### config.mk
export PLATFORM = ihp-sg13g2
export DESIGN_NAME = display_scan_ctrl
export DESIGN_NICKNAME = d
export VERILOG_FILES = /design/src/rtl/display_scan_ctrl.sv
export SDC_FILE = /design/constraint.sdc
export NUM_CORES = 1
export LEC_CHECK = 0
export BUFFER_PORTS_ARGS = -buffer_cell sg13g2_buf_2
export CAP_MARGIN = 20
export CORE_MARGIN = 25
export CORE_UTILIZATION = 53
export DETAILED_ROUTE_END_ITERATION = 8
export PLACE_DENSITY = 0.85
export SLEW_MARGIN = 15
export SYNTH_ARGS = -nofsm -noshare
export SYNTH_HDL_FRONTEND = slang
export SYNTH_SLANG_ARGS = --single-unit
### constraint.sdc
create_clock -name clk -period 1.2 [get_ports clk]
set_input_delay 0.12 -clock clk [delete_from_list [all_inputs] [get_ports clk]]
set_output_delay 0.12 -clock clk [all_outputs]
set_load 0.1 [all_outputs]
### src/rtl/display_scan_ctrl.sv
// Scans a shared 3-input segment decoder across NUM_DIGITS common-anode digits,
// with a blanking gap before each slot and frame-aligned double-buffered codes.
module display_scan_ctrl #(
    parameter int unsigned NUM_DIGITS   = 4,
    parameter int unsigned PRESCALE     = 50000,
    parameter int unsigned BLANK_CYCLES = 16
) (
    input  logic                      clk,
    input  logic                      rst_n,
    input  logic                      en,
    input  logic                      upd_strobe,
    input  logic [3*NUM_DIGITS-1:0]   upd_codes,
    input  logic [NUM_DIGITS-1:0]     digit_mask,
    output logic                      dec_a,
    output logic                      dec_b,
    output logic                      dec_c,
    output logic [NUM_DIGITS-1:0]     digit_sel,
    output logic                      upd_busy,
    output logic                      frame_tick
);

    localparam int unsigned CODE_W  = 3 * NUM_DIGITS;
    localparam int unsigned IDX_W   = $clog2(NUM_DIGITS);
    localparam int unsigned CNT_MAX = (PRESCALE > BLANK_CYCLES) ? PRESCALE : BLANK_CYCLES;
    localparam int unsigned CNT_W   = $clog2(CNT_MAX + 1);

    localparam logic [CNT_W-1:0] BLANK_LAST = CNT_W'(BLANK_CYCLES - 1);
    localparam logic [CNT_W-1:0] SHOW_LAST  = CNT_W'(PRESCALE - 1);
    localparam logic [IDX_W-1:0] IDX_LAST   = IDX_W'(NUM_DIGITS - 1);

    typedef enum logic [1:0] {
        ST_IDLE  = 2'd0,
        ST_BLANK = 2'd1,
        ST_SHOW  = 2'd2
    } state_e;

    state_e                  state_q, state_d;
    logic [IDX_W-1:0]        idx_q, idx_d;
    logic [CNT_W-1:0]        cnt_q, cnt_d;
    logic [CODE_W-1:0]       shadow_q, shadow_d;
    logic [CODE_W-1:0]       staging_q, staging_d;
    logic                    busy_q, busy_d;
    logic                    tick_q, tick_d;
    logic [2:0]              dec_q, dec_d;
    logic [NUM_DIGITS-1:0]   sel_q, sel_d;
    logic [2:0]              cur_code;

    // State and output registers
    always_ff @(posedge clk) begin
        if (!rst_n) begin
            state_q   <= ST_IDLE;
            idx_q     <= '0;
            cnt_q     <= '0;
            shadow_q  <= '0;
            staging_q <= '0;
            busy_q    <= 1'b0;
            tick_q    <= 1'b0;
            dec_q     <= '0;
            sel_q     <= '1;
        end else begin
            state_q   <= state_d;
            idx_q     <= idx_d;
            cnt_q     <= cnt_d;
            shadow_q  <= shadow_d;
            staging_q <= staging_d;
            busy_q    <= busy_d;
            tick_q    <= tick_d;
            dec_q     <= dec_d;
            sel_q     <= sel_d;
        end
    end

    // Next-state, update handshake and registered-output logic
    always_comb begin
        state_d   = state_q;
        idx_d     = idx_q;
        cnt_d     = cnt_q;
        shadow_d  = shadow_q;
        staging_d = staging_q;
        busy_d    = busy_q;
        tick_d    = 1'b0;
        dec_d     = dec_q;
        sel_d     = '1;
        cur_code  = '0;

        // The frame boundary is the cycle frame_tick is high; a strobe there
        // (or while idle) bypasses staging so it is never shadowed by older data.
        if (state_q == ST_IDLE || tick_q) begin
            if (upd_strobe) begin
                shadow_d = upd_codes;
                busy_d   = 1'b0;
            end else if (tick_q && busy_q) begin
                shadow_d = staging_q;
                busy_d   = 1'b0;
            end
        end else if (upd_strobe) begin
            staging_d = upd_codes;
            busy_d    = 1'b1;
        end

        for (int unsigned i = 0; i < NUM_DIGITS; i++) begin
            if (idx_q == IDX_W'(i)) begin
                cur_code = shadow_d[3*i +: 3];
            end
        end

        case (state_q)
            ST_IDLE: begin
                if (en) begin
                    idx_d   = '0;
                    cnt_d   = '0;
                    state_d = ST_BLANK;
                end
            end
            ST_BLANK: begin
                dec_d = cur_code;
                if (cnt_q == BLANK_LAST) begin
                    cnt_d   = '0;
                    state_d = ST_SHOW;
                end else begin
                    cnt_d = cnt_q + CNT_W'(1);
                end
            end
            ST_SHOW: begin
                for (int unsigned i = 0; i < NUM_DIGITS; i++) begin
                    if (idx_q == IDX_W'(i) && digit_mask[i]) begin
                        sel_d[i] = 1'b0;
                    end
                end
                if (cnt_q == SHOW_LAST) begin
                    cnt_d = '0;
                    if (idx_q == IDX_LAST) begin
                        idx_d  = '0;
                        tick_d = 1'b1;
                    end else begin
                        idx_d = idx_q + IDX_W'(1);
                    end
                    state_d = en ? ST_BLANK : ST_IDLE;
                end else begin
                    cnt_d = cnt_q + CNT_W'(1);
                end
            end
            default: begin
                state_d = ST_IDLE;
            end
        endcase
    end

    assign dec_a      = dec_q[2];
    assign dec_b      = dec_q[1];
    assign dec_c      = dec_q[0];
    assign digit_sel  = sel_q;
    assign upd_busy   = busy_q;
    assign frame_tick = tick_q;

endmodule

* Word-level counts from Yosys, hierarchy flattened
Cells that the tools add are included.
Operators by class: reduce and logical (&&, ||, !) cells 19, multiplexer cells 29, bitwise logic cells 1, add/subtract/negate cells 2, equality and inequality tests 10
Operators with widths (number):
- $mux W16 | 3
- $pmux W16 S3 | 1
- $mux W12 | 3
- $add A16 B1 Y16 const B | 1
- $eq A16 B16 Y1 const B | 1
- $eq A16 B4 Y1 const B | 1
- $mux W2 | 6
- $mux W3 | 4
- $mux W1 | 10
- $reduce_and A3 Y1 | 3
- $reduce_and A2 Y1 | 4
- $eq A2 B2 Y1 const B | 3
- $ne A2 B2 Y1 const B | 3
- $pmux W2 S3 | 1
- $reduce_bool A2 Y1 | 3
- $logic_and A1 B1 Y1 | 5
- $eq A2 B1 Y1 const B | 2
- $logic_not A2 Y1 | 2
- $pmux W2 S2 | 1
- $reduce_bool A3 Y1 | 1
- $add A2 B1 Y2 const B | 1
- $logic_or A1 B1 Y1 | 1
- $not A1 Y1 | 1
Word-level totals: flip-flop bits (word level) 53, output and inout port bits 9, input port bits 20

* Longest topological paths before layout
Gate-level depths: netlist of the first run.
depth in word-level cells 8, depth in mapped cells 8

* Worst setup path before layout of the first run
Ideal clock, no wire load.
path type register -> register, start reg tick_q (netlist: frame_tick), end reg dec_q[1], arrival time 1231 ps, library setup time 125 ps, buffers on the path 2, cell stages (with the launch flop) 8, period minus slack after synthesis 1356 ps, slack -156 ps, cells stage by stage dfrbpq_1 -> a21o_1 -> o21ai_1 -> buf_2 -> buf_1 -> nand2b_1 -> a22oi_1 -> a21oi_1
Between the ends: cells in the longest elaborated chain, start to end 8, elaborated cells on any way between the ends 9
Ends and longest elaborated chain:
- start, declared | RTL line 43 | logic tick_q, tick_d;
- start signal, assigned | RTL line 67 | tick_q <= tick_d;
- $logic_and A1 B1 Y1 | RTL line 92 | end else if (tick_q && busy_q) begin
- $mux W12 | RTL line 92
- $mux W12 | RTL line 89 | if (upd_strobe) begin
- $mux W12 * | RTL line 88 | if (state_q == ST_IDLE || tick_q) begin
- $mux W3 (3 in a row) | RTL line 102 | if (idx_q == IDX_W'(i)) begin
- $mux W3 * | RTL line 102
- end signal, assigned | RTL line 58 | dec_q <= '0;
- end signal, assigned | RTL line 68 | dec_q <= dec_d;
- end, declared | RTL line 44 | logic [2:0] dec_q, dec_d;
Every way passes the cells marked *; elsewhere a longest branch is shown, timed or not. A chain may end at the register's enable or synchronous reset.

* Worst setup path after layout of the first run
start reg cnt_q[2], end reg cnt_q[15]
Between the ends: cells in the longest elaborated chain, start to end 3, elaborated cells on any way between the ends 6
Ends and longest elaborated chain:
- start, declared | RTL line 39 | logic [CNT_W-1:0] cnt_q, cnt_d;
- start signal, assigned | RTL line 63 | cnt_q <= cnt_d;
- $add A16 B1 Y16 (tied with other cells) | RTL line 121, 140
- $mux W16, on equally long branches | RTL line 130, 117
- $pmux W16 S3 * | RTL line 107 | case (state_q)
Marked as above.

==> results of run 1 <==
per-stage QoR:
stage,cells,instance area [um^2],hold WS [ns]
floorplan,363,5663,0.2007
global placement,412,6116,0.2664
detailed placement,412,6116,0.2679
CTS,428,6292,0.009845
global route,436,6434,0.01029
finish,436,6434,0.03425
metal layers:
layer	global-route usage (%)	vias to the layer above	routed length (um)
Metal1	-	1334	-
Metal2	15.93	1143	5135
Metal3	9.155	61	4078
Metal4	0	0	337
Metal5	0	-	0
cells by family after synthesis:
logic type	Yosys count	share of synthesized area (%)
compound gates	50	9.233
xor+xnor	4	1.099
buf+inv	31	4.260
flops	53	49.16
mux	32	11.75
other cells	1	0.1374
simple gates	140	24.36
cell usage after synthesis:
library cell	count
nand3_1	18
nor4_2	1
buf_8	1
dfrbpq_1	53
nor2_1	24
nor2b_2	2
inv_1	15
xnor2_1	1
nor2_2	1
and4_1	3
nor3_2	1
and3_1	1
or3_1	2
tiehi	1
nand2_1	19
buf_2	6
mux2_1	30
a21oi_1	15
nor3_1	13
nand4_1	13
mux4_1	2
nor4_1	4
and2_1	21
nand3b_1	2
nand2b_1	4
a21o_1	2
a221oi_1	1
buf_1	9
nor2b_1	11
a22oi_1	12
xor2_1	3
o21ai_1	20
worst reg2reg max path: stages, from the launching register on:
cell      delay [ns]
dfrbpq_1        0.23
nand4_1         0.16
buf_4           0.12
nor4_1          0.20
buf_2           0.15
nand4_1         0.13
o21ai_1         0.06
cells in the final DEF, fill, tap and decap left out, types with 3 or more instances in the layout:
master	count
nor2_1	24
nand2b_1	3
buf_1	33
a22oi_1	12
nand3_1	18
nor2b_1	11
buf_2	33
o21ai_1	20
xor2_1	3
nand2_1	19
tiehi	53
dlygate4sd3_1	3
inv_1	18
nor4_1	3
dfrbpq_1	50
mux2_1	30
buf_8	4
nor3_1	13
a21oi_1	14
dfrbpq_2	3
nand4_1	13
buf_4	13
and2_1	21
final timing paths:
check / endpoint / from / slack [ns]
min: digit_sel[2]$_SDFF_PN1_ / digit_mask[2] / 0.03
min reg2reg: shadow_q[2]$_SDFF_PN0_ / shadow_q[2]$_SDFF_PN0_ / 0.32
max reg2reg: cnt_q[15]$_SDFFE_PN0P_ / cnt_q[2]$_SDFFE_PN0P_ / 0.02
max: cnt_q[15]$_SDFFE_PN0P_ / cnt_q[2]$_SDFFE_PN0P_ / 0.02
layout make-up:
| class | instances | area [um^2] |
|---|---|---|
| fillers | 490 | 3331 |
| flip-flops and latches | 53 | 2602 |
| multi-input cells | 226 | 2478 |
| repair buffers | 73 | 711.2 |
| tie cells | 53 | 384.7 |
| clock buffers | 13 | 159.7 |
| inverters | 15 | 81.65 |
| clock inverters | 3 | 16.33 |
timing repair:
action	4_1_cts	5_1_grt
hold buffers	0	3
endpoints found under the hold margin	0	3
resized for setup	0	10
setup buffers	0	5
endpoints found under the setup margin	0	19
power breakdown:
| group | switching, W | internal, W |
|---|---|---|
| registers | 0.0000306 | 0.00248 |
| clock network | 0.000388 | 0.000321 |
| logic | 0.000308 | 0.000246 |
| total | 0.000726 | 0.00305 |
state kept, by name, indices dropped and copies added, names as in the netlist:
| name | flops |
|---|---|
| state_q | 2 |
| cnt_q | 16 |
| upd_busy | 1 |
| staging_q | 12 |
| dec_q | 3 |
| shadow_q | 12 |
| digit_sel | 4 |
| idx_q | 2 |
| frame_tick | 1 |
==> key figures, run 1 <==
Global routing
  – Initial antenna violation count: 0
  – Total gr overflow: 0
  – First-pass GRT wire length: between 15,000 and 20,000 um
  – Vias in the first global route: 2,596
  – Total GRT Usage: roughly 6.1%
  – Pin count of the biggest net entering global routing: 9

Placed design
  – RD Place Congestion: 0.5417
  – Pre-CTS setup slack: between 0.03 and 0.04 ns
  – Post-DP HPWL: 7368 um
  – Port Buf Inserts: 28

Timing
  – Skew final: around 0.0065 ns
  – Setup WS post-layout: 0.02487 ns
  – Final Setup Violations: 0
  – Pins over their fanout limit: 0
  – Final period util: 97.93%
  – Pins Over Slew Limit: 0
  – Final hold vios: 0
  – FMAX: 0.8510 GHz
  – Unrepaired setup endpoints after global routing: true
  – Crit path time final: 1.175 ns
  – Final setup TNS: 0 ns
  – Worst-Margin Slew: 0.2736 ns
  – Slew HR: 89.09%

Worst hold path
  – HP Class: in2reg
  – Hold path depth: 2

Layout
  – Diodes inserted: 0
  – NumNets Final: between 400 and 500
  – Core Util, Final: 65.89%
  – Share of cells above drive strength 1: ~14%
  – Synth-to-Final Area Change: 21.81%

Setup path
  – Most repeated library cell on the critical path: nand4_1
  – Crit path kind: reg2reg
  – Crit end category: flop
  – Crit path depth: 6
  – Setup crit start kind: flop
  – CP peak stage delay: ~0.23 ns
  – CP Cell Sequence: nand4_1 > buf_4 > nor4_1 > buf_2 > nand4_1 > o21ai_1
  – CP arrival: 1.29 ns
  – Worst-path fanout max: 5
  – CP Buf/Inv Count: 2
  – Slowest stage cell, crit path: dfrbpq_1
  – Reg2Reg Depth: 6
  – Delay-heaviest family, CP: simple AND/OR/NAND/NOR gates
  – CP required: 1.31 ns

Power
  – Tot Pwr: 0.003774 W
  – Static leakage: around 240 nW
  – Highest ir drop seen on vdd: 6.336 mV
  – P per Cell Area: between 500 and 600 nW/um^2

Floorplan
  – Ports: 29
  – Core Box Area: 9765 um^2
  – Die Wd: 149.8 um
  – Die area: 22,450 um^2
  – Tap Cells: 0
  – FP Rows: 26
  – Starting Density: 54.09%
  – DIE HEIGHT: 149.8 um

Clock tree
  – Worst-Skew Late Latency: 0.24 ns
  – Root Driver: buf_4
  – H-tree levels: 3
  – Clock Pin Slew Worst Setup and Hold Paths: 0.05 ns
  – Clk sinks: 53
  – Inserted Clock Buffers: 9
  – Clock Path Buffers: 2
  – CTS tree: done

Synthesis
  – Distinct cells, synth: 32
  – Synth top area cells: dfrbpq_1 49%, mux2_1 10%, and2_1 3.6%
  – Synth Instances: 311
  – Post-synthesis average cell area: 16.98 um^2
  – Yosys warnings: 1
  – Post-synthesis cell area: 5282 um^2
  – Largest area contributor in the netlist: dfrbpq_1
  – Synth top area share: 49.16%
  – Synth Register Bits: 53
  – Seq/Total Area, Yosys: 49.16%

Drt
  – Drt initial violations: 256
  – DRC violations left: 0
  – Avg WL per Cell: between 20 and 25 um
  – DR vias: 2,538
  – Final WL: roughly 9600 um
  – DR pass1 iterations: 4
  – DR vias/cell: 5.821
  – Routed Antenna Nets: 0

Run status
  – Status: complete, no violations

Job
  – Number of max-cap violations: 0
No activity file was read; power rests on OpenSTA's default activity.
==> run 2: changes to the inputs <==
--- a/config.mk
+++ b/config.mk
@@ -8,9 +8,10 @@
 export BUFFER_PORTS_ARGS = -buffer_cell sg13g2_buf_2
 export CAP_MARGIN = 20
 export CORE_MARGIN = 25
-export CORE_UTILIZATION = 53
+export CORE_UTILIZATION = 55
+export CTS_BUF_LIST = sg13g2_buf_2 sg13g2_buf_4 sg13g2_buf_8
 export DETAILED_ROUTE_END_ITERATION = 8
-export PLACE_DENSITY = 0.85
+export PLACE_DENSITY = 0.88
 export SLEW_MARGIN = 15
 export SYNTH_ARGS = -nofsm -noshare
 export SYNTH_HDL_FRONTEND = slang
==> run 2 against run 1 <==
First-iteration DRC count decreased by 3.1%. Critical path type unchanged. Worst hold slack got worse by 0.0028 ns. Largest power group unchanged. Count of clock-buffer cells in the layout unchanged. Global-route usage is 0.24 points higher.
==> key figures, run 2 (synthesized netlist as in run 1, its figures left out) <==
Floorplan
  – Die area: 21,900 um^2 (-2.4%)
  – Tap Cells: 0 (unchanged)
  – Core Box Area: 9208 um^2 (-5.7%)
  – Die Wd: 148.0 um (-1.2%)
  – Ports: 29 (unchanged)
  – FP Rows: 25 (-3.8%)
  – DIE HEIGHT: 148.0 um (-1.2%)
  – Starting Density: 57.36% (+3.3 points)

Placed design
  – Post-DP HPWL: 7541 um (+2.3%)
  – RD Place Congestion: 0.5206 (-3.9%)
  – Port Buf Inserts: 28 (unchanged)

Drt
  – DRC violations left: 0 (unchanged)
  – Drt initial violations: 248 (-3.1%)
  – Top Metal Used: Metal5
  – Avg WL per Cell: 23.04 um (+5.2%)
  – DR pass1 iterations: 4 (unchanged)
  – Metal2 Routed Length: 5097 um (-0.74%)
  – Wire length on Metal3: 4305 um (+5.6%)
  – Metal4 Wirelength: 600 um (+78%)
  – DR vias/cell: 5.818 (about the same)
  – DR vias: 2,531 (-0.28%)
  – Final WL: 10,020 um (+4.9%)
  – Routed Antenna Nets: 0 (unchanged)

Layout
  – Largest register FFs: 16 (unchanged)
  – Number of fill cells: 429 (-12%)
  – Most flops, register: cnt_q
  – NumNets Final: 450 (-0.22%)
  – Share of cells above drive strength 1: 16.78% (+2.3 points)
  – Core Util, Final: 69.87% (+4.0 points)
  – Most frequent cells in the layout: 53 x tiehi, 51 x dfrbpq_1, 41 x buf_2
  – Top Registers: cnt_q x16, shadow_q x12, staging_q x12
  – Diodes inserted: 0 (unchanged)
  – Synth-to-Final Area Change: 21.81% (unchanged)
  – Commonest non-fill, non-tap cell in the layout: tiehi

Setup path
  – Worst r2r src: cnt_q[0]$_SDFFE_PN0P_
  – Worst R2R End: cnt_q[8]$_SDFFE_PN0P_
  – R2R Setup Slk: 0.06 ns (+0.03 ns)
  – Crit path kind: reg2reg
  – Crit end category: flop
  – CP arrival: 1.26 ns (-0.03 ns)
  – Reg2Reg Depth: 6 (unchanged)
  – Setup crit start kind: flop
  – Crit. Startpoint: cnt_q[0]$_SDFFE_PN0P_
  – CP required: 1.32 ns (about the same)
  – Worst-path fanout max: 4 (-1)

Clock tree
  – Clock Pin Slew Worst Setup and Hold Paths: 0.06 ns (about the same)
  – Inserted Clock Buffers: 9 (unchanged)
  – Clk sinks: 53 (unchanged)
  – H-tree levels: 3 (unchanged)
  – CTS tree: done
  – Worst-Skew Late Latency: 0.23 ns (about the same)
  – Hold-fix buffers, CTS: 0 (unchanged)
  – Root Driver: buf_4
  – Clock Path Buffers: 2 (unchanged)

Timing
  – Final Setup Violations: 0 (unchanged)
  – Final hold vios: 0 (unchanged)
  – Worst-Margin Slew: 0.3446 ns (+0.07099 ns)
  – Pins over their fanout limit: 0 (unchanged)
  – Pins Over Slew Limit: 0 (unchanged)
  – Skew final: 0.008931 ns (+0.002385 ns)
  – Final period util: 95.26% (-2.7 points)
  – Crit path time final: 1.143 ns (-0.03205 ns)
  – Slew HR: 86.26% (-2.8 points)
  – FMAX: 0.8748 GHz (+2.8%)
  – Final hold slack: 0.03144 ns (-0.002806 ns)

Job
  – Number of max-cap violations: 0 (unchanged)

Run status
  – Status: complete, no violations

Power
  – Static leakage: 209.1 nW (-13%)
  – Tot Pwr: 0.003825 W (+1.4%)
  – P per Cell Area: 594.5 nW/um^2 (+1.4%)
  – Highest ir drop seen on vdd: 6.250 mV (-1.4%)

Global routing
  – Total GRT Usage: 6.311% (+0.24 points)
  – Pin count of the biggest net entering global routing: 9 (unchanged)
  – First-pass GRT wire length: 15,720 um (+2.1%)
  – Total gr overflow: 0 (unchanged)
  – Initial antenna violation count: 0 (unchanged)
  – Vias in the first global route: 2,594 (-0.077%)

Worst hold path
  – HP Class: in2reg
  – Hold path depth: 2 (unchanged)
  – Worst Hold Path EP: digit_sel[1]$_SDFF_PN1_
  – HP Start: digit_mask[1]
run 2: stage by stage:
stage | cell area (um^2) | setup TNS [ns] | setup WS, ns | std cells
2_1_floorplan | 5663 | 0 | 0.04593 | 363
3_3_place_gp | 6134 | 0 | 0.02549 | 414
3_5_place_dp | 6134 | -0.01030 | -0.01030 | 414
4_1_cts | 6332 | 0 | 0.008215 | 431
5_1_grt | 6434 | -0.1234 | -0.04922 | 435
6_report | 6434 | 0 | 0.05692 | 435
run 2: worst max-delay path by stage:
stage	cells after the start	endpoint	slack, ns
6_report	6	cnt_q[8]$_SDFFE_PN0P_	0.06
5_1_grt	7	cnt_q[7]$_SDFFE_PN0P_	-0.05
4_1_cts	5	cnt_q[15]$_SDFFE_PN0P_	0.008
3_5_place_dp	6	cnt_q[15]$_SDFFE_PN0P_	-0.01
3_3_place_gp	6	cnt_q[15]$_SDFFE_PN0P_	0.03
2_1_floorplan	7	dec_q[1]$_SDFFE_PN0P_	0.05
run 2: where the power goes:
group | internal, W | switching (W)
logic | 0.000249 | 0.000315
clock network | 0.000348 | 0.000401
registers | 0.00248 | 0.0000332
total | 0.00308 | 0.000749
run 2: timing repair:
action | 4_1_cts | 5_1_grt
hold endpoints to repair | 0 | 0
pin swaps | 2 | 5
gates resized for setup | 0 | 15
setup endpoints to repair | 2 | 22
setup buffers | 1 | 4
run 2: metal layers:
metal,GRT usage [%],up-vias
Metal1,-,1330
Metal2,15.74,1093
Metal3,10.13,105
Metal4,0,3
Metal5,0,-
run 2: worst max-delay path: stages, from the launching register on:
cell	delay [ns]
dfrbpq_1	0.23
and4_1	0.22
buf_2	0.11
nand4_1	0.17
buf_1	0.12
or3_1	0.13
nand3_1	0.04
run 2: final cells by class:
type	instances	area (um^2)	share of cell area, %
sequential	53	2600	40.41
multi-input combinational	226	2493	38.75
timing repair buffer	72	691.3	10.74
tie	53	384.7	5.979
clock buffer	13	166.9	2.594
inverter	15	81.65	1.269
clock inverter	3	16.33	0.2538
==> run 3: changes to the inputs <==
--- a/config.mk
+++ b/config.mk
@@ -7,11 +7,12 @@
 export LEC_CHECK = 0
 export BUFFER_PORTS_ARGS = -buffer_cell sg13g2_buf_2
 export CAP_MARGIN = 20
+export CORE_ASPECT_RATIO = 2
 export CORE_MARGIN = 25
 export CORE_UTILIZATION = 55
 export CTS_BUF_LIST = sg13g2_buf_2 sg13g2_buf_4 sg13g2_buf_8
 export DETAILED_ROUTE_END_ITERATION = 8
-export PLACE_DENSITY = 0.88
+export PLACE_DENSITY = 0.8
 export SLEW_MARGIN = 15
 export SYNTH_ARGS = -nofsm -noshare
 export SYNTH_HDL_FRONTEND = slang
==> run 3 against run 2 <==
Cell count grew 0.69%. Non-clock buffer count increased by 3. Clock skew decreased by 0.0015 ns. Utilization shrank 1.4 points. Via count increased by 2.3%. First-iteration DRC count fell by 20%. Worst setup slack got worse by 0.039 ns. Die area is 2.7% higher.
==> key figures, run 3 (synthesized netlist as in run 1, its figures left out) <==
Run status
  – Status: complete, no violations

Clock tree
  – Clock Pin Slew Worst Setup and Hold Paths: 0.05 ns (about the same)
  – CTS tree: done
  – Hold-fix buffers, CTS: 0 (unchanged)
  – Clock Path Buffers: 2 (unchanged)
  – Root Driver: buf_4
  – H-tree levels: 3 (unchanged)
  – Worst-Skew Late Latency: 0.23 ns (about the same)
  – Inserted Clock Buffers: 9 (unchanged)
  – Clk sinks: 53 (unchanged)

Global routing
  – Pin count of the biggest net entering global routing: 9 (unchanged)
  – Initial antenna violation count: 0 (unchanged)
  – Vias in the first global route: 2,470 (-4.8%)
  – First-pass GRT wire length: 15,510 um (-1.3%)
  – Total gr overflow: 0 (unchanged)
  – Total GRT Usage: 6.202% (-0.11 points)

Drt
  – Final WL: 9878 um (-1.4%)
  – DR vias/cell: 5.911 (+1.6%)
  – Routed Antenna Nets: 0 (unchanged)
  – Drt initial violations: 199 (-20%)
  – Avg WL per Cell: 22.55 um (-2.1%)
  – DRC violations left: 0 (unchanged)
  – DR pass1 iterations: 4 (unchanged)
  – DR vias: 2,589 (+2.3%)

Setup path
  – CP Cell Sequence: and4_2 > buf_8 > nand4_1 > nor4_1 > a21oi_1 > o21ai_1
  – CP peak stage delay: 0.23 ns (about the same)
  – Delay-heaviest family, CP: simple AND/OR/NAND/NOR gates
  – CP Buf/Inv Count: 1 (-1)
  – CP required: 1.31 ns (about the same)
  – Worst-path fanout max: 5 (+1)
  – Crit path kind: reg2reg
  – Crit end category: flop
  – Worst R2R End: cnt_q[9]$_SDFFE_PN0P_
  – Slowest stage cell, crit path: and4_2
  – R2R Setup Slk: 0.02 ns (-0.04 ns)
  – Reg2Reg Depth: 6 (unchanged)
  – CP arrival: 1.29 ns (+0.03 ns)
  – Worst r2r src: cnt_q[0]$_SDFFE_PN0P_
  – Setup crit start kind: flop

Floorplan
  – Die area: 22,500 um^2 (+2.7%)
  – FP Rows: 36 (+44%)
  – Core Box Area: 9341 um^2 (+1.4%)
  – Ports: 29 (unchanged)
  – Tap Cells: 0 (unchanged)
  – DIE HEIGHT: 188.6 um (+27%)
  – Starting Density: 56.55% (-0.81 points)
  – Die Wd: 119.3 um (-19%)

Placed design
  – Post-DP HPWL: 7634 um (+1.2%)
  – RD Place Congestion: 0.4779 (-8.2%)
  – Port Buf Inserts: 28 (unchanged)

Power
  – Static leakage: 213.9 nW (+2.3%)
  – Highest ir drop seen on vdd: 4.246 mV (-32%)
  – Tot Pwr: 0.003789 W (-0.94%)
  – P per Cell Area: 592.3 nW/um^2 (-0.38%)

Layout
  – Number of fill cells: 465 (+8.4%)
  – Most frequent cells in the layout: 53 x tiehi, 46 x dfrbpq_1, 42 x buf_2
  – Core Util, Final: 68.49% (-1.4 points)
  – Commonest non-fill, non-tap cell in the layout: tiehi
  – Diodes inserted: 0 (unchanged)
  – Synth-to-Final Area Change: 21.13%
  – Top Registers: cnt_q x16, shadow_q x12, staging_q x12
  – NumNets Final: 453 (+0.67%)
  – Largest register FFs: 16 (unchanged)
  – Most flops, register: cnt_q
  – Sequential Area: 2609 um^2 (+0.35%)
  – Footprint of the multi-input gates: 2478 um^2 (-0.58%)
  – Share of cells above drive strength 1: 16.67% (-0.11 points)

Worst hold path
  – Hold path depth: 2 (unchanged)
  – HP Start: digit_mask[3]
  – Worst Hold Path EP: digit_sel[3]$_SDFF_PN1_
  – HP Class: in2reg

Timing
  – Final Setup Violations: 0 (unchanged)
  – Worst-Margin Slew: 0.2445 ns (-0.1000 ns)
  – Pins over their fanout limit: 0 (unchanged)
  – Crit path time final: 1.182 ns (+0.03923 ns)
  – Slew HR: 90.25% (+4.0 points)
  – Final hold vios: 0 (unchanged)
  – Final period util: 98.53% (+3.3 points)
  – Skew final: 0.007460 ns (-0.001472 ns)
  – Pins Over Slew Limit: 0 (unchanged)
  – FMAX: 0.8458 GHz (-3.3%)
  – Unrepaired setup endpoints after global routing: true

Job
  – Number of max-cap violations: 0 (unchanged)
[run 3: worst max path at each step]
| stage | depth (start not counted) | start | slack [ns] | endpoint |
|---|---|---|---|---|
| 3_3_place_gp | 6 | cnt_q[7]$_SDFFE_PN0P_ | 0.06 | cnt_q[15]$_SDFFE_PN0P_ |
| 4_1_cts | 5 | cnt_q[7]$_SDFFE_PN0P_ | 0.009 | idx_q[0]$_SDFFE_PN0P_ |
| 5_1_grt | 6 | cnt_q[0]$_SDFFE_PN0P_ | -0.08 | cnt_q[9]$_SDFFE_PN0P_ |
| 2_1_floorplan | 7 | frame_tick$_SDFF_PN0_ | 0.05 | dec_q[1]$_SDFFE_PN0P_ |
| 6_report | 6 | cnt_q[0]$_SDFFE_PN0P_ | 0.02 | cnt_q[9]$_SDFFE_PN0P_ |
| 3_5_place_dp | 5 | cnt_q[5]$_SDFFE_PN0P_ | 0.03 | idx_q[0]$_SDFFE_PN0P_ |
[run 3: final cells by class]
type | count | share of cell area (%)
Sequential cell | 53 | 40.78
Tie cell | 53 | 6.012
Timing Repair Buffer | 75 | 10.32
Clock inverter | 3 | 0.2552
Clock buffer | 13 | 2.609
Multi-Input combinational cell | 226 | 38.74
Inverter | 15 | 1.276
[run 3: through the flow]
| step | instances | area [um^2] | setup TNS [ns] | worst slack (ns) | hold WS (ns) |
|---|---|---|---|---|---|
| after global placement | 413 | 6086 | 0 | 0.05938 | 0.2660 |
| final | 438 | 6398 | 0 | 0.01769 | 0.03535 |
| after detailed placement | 413 | 6086 | 0 | 0.03202 | 0.2683 |
| after global routing | 438 | 6398 | -0.2001 | -0.07630 | 0.002973 |
| after CTS | 429 | 6269 | 0 | 0.009414 | 0.02084 |
| after floorplan | 363 | 5663 | 0 | 0.04593 | 0.2007 |
[run 3: report_power, final]
group | total (W) | internal, W | switching, W
logic | 0.000536 | 0.000233 | 0.000303
registers | 0.00252 | 0.00248 | 0.0000345
clock network | 0.000736 | 0.000348 | 0.000388
[run 3: worst register-to-register path, stage by stage (launching register included)]
cell and delay (ns):
dfrbpq_2 0.21, and4_2 0.23, buf_8 0.09, nand4_1 0.23, nor4_1 0.20, a21oi_1 0.06
o21ai_1 0.04
[run 3: routing by layer]
layer	routed length, um	track usage [%]
Metal5	7	0
Metal4	712	0.5136
Metal3	3278	7.400
Metal2	5879	18.14
[run 3: what timing repair did]
action	4_1_cts	5_1_grt
endpoints found under the setup margin	0	21
setup buffers	0	9
gates resized for setup	0	17
endpoints found under the hold margin	0	0
